===== src/rtl/mux_arbiter.sv =====
`timescale 1ns/1ps
`default_nettype none
// ============================================================================
// Module   : mux_arbiter
// Brief    : Round-robin arbiter driving a shared 2:1 mux-with-enable, with a
//            break-before-make gap (en=0) around every select change.
//            Optional hold limit enabled by defining MUX_ARB_HOLDLIMIT_EN.
// Revision : 1.0 - initial release
// ============================================================================
module mux_arbiter #(
    parameter int GAP_CYCLES = 1,
    parameter int MAX_HOLD   = 8
) (
    input  logic clk,
    input  logic rst,
    input  logic req_a,
    input  logic req_b,
    output logic gnt_a,
    output logic gnt_b,
    output logic sel,
    output logic en
);

    localparam logic [1:0] c_st_idle   = 2'd0;
    localparam logic [1:0] c_st_switch = 2'd1;
    localparam logic [1:0] c_st_gnt_a  = 2'd2;
    localparam logic [1:0] c_st_gnt_b  = 2'd3;

    localparam logic [3:0] c_gap_last  = 4'(GAP_CYCLES - 1);
    localparam logic [3:0] c_max_hold  = 4'(MAX_HOLD);
`ifdef MUX_ARB_HOLDLIMIT_EN
    // The first grant cycle is already counted when the grant is issued.
    localparam logic [3:0] c_cnt_grant = 4'd1;
`else
    localparam logic [3:0] c_cnt_grant = 4'd0;
`endif

    if (GAP_CYCLES < 1 || GAP_CYCLES > 15 || MAX_HOLD < 2 || MAX_HOLD > 15) begin : g_bad_params
        $error("mux_arbiter: GAP_CYCLES must be 1..15 and MAX_HOLD 2..15");
    end

    logic [1:0] r_state;
    logic       r_sel;
    logic       r_en;
    logic       r_gnt_a;
    logic       r_gnt_b;
    logic       r_last;
    logic [3:0] r_cnt;

    logic w_any;
    logic w_tgt;
    logic w_req_sel;
    logic w_req_oth;
    logic w_hold_hit;

    assign w_any     = req_a | req_b;
    assign w_tgt     = (req_a & req_b) ? ~r_last : req_b;
    assign w_req_sel = r_sel ? req_b : req_a;
    assign w_req_oth = r_sel ? req_a : req_b;

`ifdef MUX_ARB_HOLDLIMIT_EN
    assign w_hold_hit = w_req_oth && (r_cnt >= c_max_hold);
`else
    assign w_hold_hit = 1'b0;
`endif

    always_ff @(posedge clk or posedge rst) begin
        if (rst) begin
            r_state <= c_st_idle;
            r_sel   <= 1'b0;
            r_en    <= 1'b0;
            r_gnt_a <= 1'b0;
            r_gnt_b <= 1'b0;
            r_last  <= 1'b1;
            r_cnt   <= 4'd0;
        end else begin
            case (r_state)
                c_st_idle: begin
                    if (w_any) begin
                        if (w_tgt == r_sel) begin
                            r_state <= r_sel ? c_st_gnt_b : c_st_gnt_a;
                            r_gnt_a <= ~r_sel;
                            r_gnt_b <= r_sel;
                            r_en    <= 1'b1;
                            r_cnt   <= c_cnt_grant;
                        end else begin
                            r_state <= c_st_switch;
                            r_sel   <= w_tgt;
                            r_cnt   <= 4'd0;
                        end
                    end
                end
                c_st_switch: begin
                    if (r_cnt != c_gap_last) begin
                        r_cnt <= r_cnt + 4'd1;
                    end else if (w_req_sel) begin
                        r_state <= r_sel ? c_st_gnt_b : c_st_gnt_a;
                        r_gnt_a <= ~r_sel;
                        r_gnt_b <= r_sel;
                        r_en    <= 1'b1;
                        r_cnt   <= c_cnt_grant;
                    end else if (w_req_oth) begin
                        // Target withdrew; a fresh gap is needed to turn around.
                        r_sel <= ~r_sel;
                        r_cnt <= 4'd0;
                    end else begin
                        r_state <= c_st_idle;
                    end
                end
                c_st_gnt_a, c_st_gnt_b: begin
                    if (w_req_sel && !w_hold_hit) begin
`ifdef MUX_ARB_HOLDLIMIT_EN
                        if (r_cnt != c_max_hold) begin
                            r_cnt <= r_cnt + 4'd1;
                        end
`endif
                    end else begin
                        r_gnt_a <= 1'b0;
                        r_gnt_b <= 1'b0;
                        r_en    <= 1'b0;
                        r_last  <= r_sel;
                        if (w_req_oth) begin
                            r_state <= c_st_switch;
                            r_sel   <= ~r_sel;
                            r_cnt   <= 4'd0;
                        end else begin
                            r_state <= c_st_idle;
                        end
                    end
                end
                default: begin
                    r_state <= c_st_idle;
                    r_gnt_a <= 1'b0;
                    r_gnt_b <= 1'b0;
                    r_en    <= 1'b0;
                end
            endcase
        end
    end

    assign gnt_a = r_gnt_a;
    assign gnt_b = r_gnt_b;
    assign sel   = r_sel;
    assign en    = r_en;

endmodule
`default_nettype wire


===== config.mk =====
export PLATFORM = ihp-sg13g2
export DESIGN_NAME = mux_arbiter
export DESIGN_NICKNAME = d
export VERILOG_FILES = /design/src/rtl/mux_arbiter.sv
export SDC_FILE = /design/constraint.sdc
export NUM_CORES = 1
export LEC_CHECK = 0
export ABC_AREA = 1
export BUFFER_PORTS_ARGS = -buffer_cell sg13g2_buf_2
export CORE_MARGIN = 35
export CORE_UTILIZATION = 25
export DETAILED_ROUTE_END_ITERATION = 10
export GPL_TIMING_DRIVEN = 1
export SETUP_SLACK_MARGIN = 0.2
export SLEW_MARGIN = 20
export SYNTH_ARGS = -nofsm -noshare
export SYNTH_HDL_FRONTEND = slang
export SYNTH_SLANG_ARGS = --single-unit

===== constraint.sdc =====
create_clock -name clk -period 1.4 [get_ports clk]
set_input_delay 0 -clock clk [delete_from_list [all_inputs] [get_ports clk]]
set_output_delay 0 -clock clk [all_outputs]
set_load 0.02 [all_outputs]

==> impl.org <==
** Yosys
- After synthesis, the largest family of logic cells by area is simple AND/OR/NAND/NOR gates.
- Most instantiated cells after synthesis :: sg13g2_nand2_1 (21), sg13g2_dfrbpq_1 (11), sg13g2_inv_1 (10)
- Area share of and/or/nand/nor cells after synthesis :: 41.1%
- Share of the synthesized area in compound gates (AO/OA/AOI/OAI) :: 7.73%
- The share of synthesized area in the top cell type comes to about 43%.
- Most frequently used flop master after synthesis :: sg13g2_dfrbpq_1
- Count of unique library cells instantiated by Yosys :: 17
- The share of the Yosys chip area taken by registers is a little over two fifths.
- Largest area contributor in the netlist :: sg13g2_dfrbpq_1
- Synthesis Warnings :: 1
- Synthesized instance count :: 93
- A synthesized cell averages around 13 um2.
- In this run, synthesis produced a sequential element count of 11.
- Of the total synthesized cell area, the portion taken by XOR and XNOR cells is 0%.
- When the netlist entered floorplanning its net count stood at 97.
- Proportion of synthesized area in mux cells :: 0%
- After synthesis, the cell types taking the most area are sg13g2_dfrbpq_1 (43%), sg13g2_nand2_1 (12%), sg13g2_nand2_2 (7.9%).
- Most frequent cell after synthesis :: sg13g2_nand2_1
- Cell area after synthesis :: between 0.001 and 0.0015 mm2

** Critical path
- STA puts the critical path data arrival time at about 1100 ps.
- Critical-path cell list :: buf_1 -> nand2_1 -> o21ai_1 -> nand2_1 -> a21oi_2 -> nand2_2 -> and2_1
- Startpoint-to-endpoint class of the critical path :: reg2reg
- The worst setup path is captured at a flop.
- Of all nets on the critical path, the largest fanout is 5.
- Worst Path Required :: 1460 ps
- Critical path's slowest cell :: sg13g2_dfrbpq_1
- In this design, the critical path's most frequently occurring cell is sg13g2_nand2_1.
- In this design, the stage delay of the slowest critical-path cell is roughly 240 ps.
- Startpoint types :: flop

** Pwr
- Cell area power density :: about 900 mW/mm2
- Leakage component of the power :: about 200 nW
- The internal power of the cells totals around 0.00083 W.
- In this run switching power makes up between 30% and 40% of total power.
- Combinational logic is responsible for about 39% of the overall power.
- Part of the total power dissipated in sequential elements :: between 40% and 50%
- Switching pwr :: roughly 0.00044 W
- Clock group share of total power :: a little under an eighth
- Worst-case vdd ir drop :: ~4.7 mV

** Placement
- At the end of routability-driven placement, the weighted congestion stood at about 0.47.
- The wire-length estimate of the detail-placed layout is around 1700 um.
- OpenSTA, run right after detailed placement, puts the worst setup slack at approximately 370 ps.
- Total of buffers placed on input and output ports :: 7

** Outcome
- The run finished with clean final reports.

** Clock tree
- Clock Root Buffer :: sg13g2_buf_4
- CTS built an H-tree with a depth of 1.
- The longest clock path from root to sink contains 2 buffers.
- Clock tree synthesis found a total of 11 sinks.
- Clock tree from TritonCTS :: done
- Post-cts sizing count :: 0
- Clock insertion delay at the later pin of the skew report :: 170 ps
- Buffers inserted during post-CTS setup optimization :: 0
- After clock tree synthesis, the clock-pin slew on the worst setup and hold paths is ~40 ps.
- In this run, CTS created clock tree buffers numbering 3.
- The number of hold buffers added after CTS was 0.

** STA
- Number of hold-slack violations in the final timing report :: 0
- Derived from the worst setup path, the maximum achievable clock frequency is between 0.9 and 1 GHz.
- Total negative slack for setup checks :: 0 ps
- Headroom to the max-slew limit came out at about nine tenths.
- The max-fanout violation count was 0.
- Setup-violating endpoint count in the final report :: 0
- Period Utilization, post-route :: between 70% and 80%
- Number of max-slew violations in the final report :: 0
- Setup repair after global routing left no endpoint under its margin.
- On the final layout, the worst clock skew is approximately 1.7 ps.
- For the pin with the worst max-slew slack, the measured transition is 219 ps.
- Tmin final :: 1040 ps
- Once routing completed, OpenROAD measured the worst setup slack at between 300 and 400 ps.

** Global route
- Wire length of the first global-routing pass :: roughly 3300 um
- After global routing the overflow that remains totals 0.
- The number of antenna violations at the first check in global routing was 0.
- Maximum number of pins on one net before global-route repair :: 9
- The number of global-route vias before repair is ~580.
- In the global route stage, overall resource usage came out at 1.45%.

** Finish
- In the final layout, the share of cells above drive strength 1 is roughly 31%.
- Area growth syn-to-layout :: 10.2%
- 0 antenna diodes ended up in the layout.
- After the last flow step, the layout net total stands at about 110.

** Route
- Number of search-and-repair iterations in the first detailed-routing pass :: 4
- Antenna Nets Post-Route :: 0
- The detailed router put a total of roughly 1100 um of wire on Metal2.
- Across all layers, the routed design uses between 500 and 600 vias.
- Remaining routing DRC violations :: 0
- Detailed routing placed a total of 30 um of wire on Metal4.
- Dividing the detail-routed via count by the number of cells gives approximately 5.5.
- Summed over all layers, the routed wires come to between 2000 and 2500 um.
- In the detailed route, the total length drawn on Metal3 is 974 um.
- After the first detailed-routing iteration, the DRC count stood at 29.
- Dividing the detail-routed wire length by the instance count gives 19.8 um.

** Floorplanning
- Std cell rows :: 17
- Number of I/O pins :: 8
- The die is about 140 um tall.
- The die covers approximately 0.02 mm2.
- After floorplanning, the core was sized to cover roughly 0.0045 mm2.
- Once the floorplan was initialized, standard cells occupied approximately 28% of the core.
- The design received a total of 0 well taps at floorplan.
- Die width :: ~140 um

** Run
- Max-capacitance violation count :: 0

** Hold path
- The tightest min-delay check is of the in2async type.
==> final timing paths <==
| kind | from | to | slack, ps | cells past startpoint |
|---|---|---|---|---|
| worst max register to register | sel | r_cnt[2] | 360 | 7 |
| worst max-delay path | sel | r_cnt[2] | 360 | 7 |
| max in group asynchronous | rst | gnt_b | 980 | 3 |
| worst min-delay path | rst | r_cnt[1] | 130 | 2 |
| min in group clk | req_b | sel | 150 | 5 |
| worst min register to register | gnt_a | gnt_a | 290 | 2 |
==> kinds of logic (layout without fill, tap and decap cells) <==
group / Yosys count / after routing
and+or+nand+nor: 57 / 57
buffers and inverters: 15 / 28
DFF: 11 / 11
AOI/OAI and AO/OA: 10 / 10
==> worst max-delay path, delay by kind of cell, from the launching register on <==
kind	cells	cell delay, ps
compound gates	2	200
buf+inv	1	160
flops	1	240
simple gates	4	340
==> state kept, by name (all words and copies together) (netlist names) <==
signal   flops
en           1
r_cnt        4
r_last       1
r_state      2
gnt_a        1
gnt_b        1
sel          1
==> placed cells by master, fill, tap and decap left out, drive strengths merged <==
cell / synthesis / routed
nand2: 30 / 30
inv: 15 / 16
buf: 0 / 12
dfrbpq: 11 / 11
nor2: 11 / 11
nand3: 9 / 9
o21ai: 7 / 7
nand2b: 3 / 3
a21oi: 3 / 3
nor3: 2 / 2
nand3b: 1 / 1
and2: 1 / 1
==> stage by stage <==
stage	total power, W	util (%)	instances	hold WS, ps	cell area, um2
final	0.00127	30.5	106	128	1370
after global routing	0.00137	30.5	106	122	1370
after CTS	0.00129	30.5	106	113	1370
after detailed placement	0.00114	29.4	102	267	1320
after global placement	0.00113	29.4	102	267	1320
after floorplan	0.000999	-	93	198	1240
==> power groups by stage <==
stage          logic (W)  clock network (W)  registers [W]
2_1_floorplan   0.000343                  0       0.000656
3_3_place_gp    0.000495                  0       0.000630
3_5_place_dp    0.000503                  0       0.000634
4_1_cts         0.000507           0.000159       0.000626
5_1_grt         0.000563           0.000170       0.000633
6_report        0.000499           0.000149       0.000623
==> routing by layer <==
layer   share of wire [%]  track usage [%]  vias to the layer above
Metal5                  0                0                        -
Metal4                1.4                0                        0
Metal3                 46             2.29                        7
Metal2                 52             3.67                      255
Metal1                  -                -                      325
==> cell type report <==
| class | count | area [um2] |
|---|---|---|
| Clock buffer | 3 | 43.5 |
| Multi-Input combinational cell | 67 | 608 |
| Timing Repair Buffer | 9 | 78.0 |
| Inverter | 15 | 98.0 |
| Clock inverter | 1 | 5.44 |
| Fill cell | 332 | 3130 |
| Sequential cell | 11 | 539 |
Note: power is estimated with default switching activity, not from simulation.
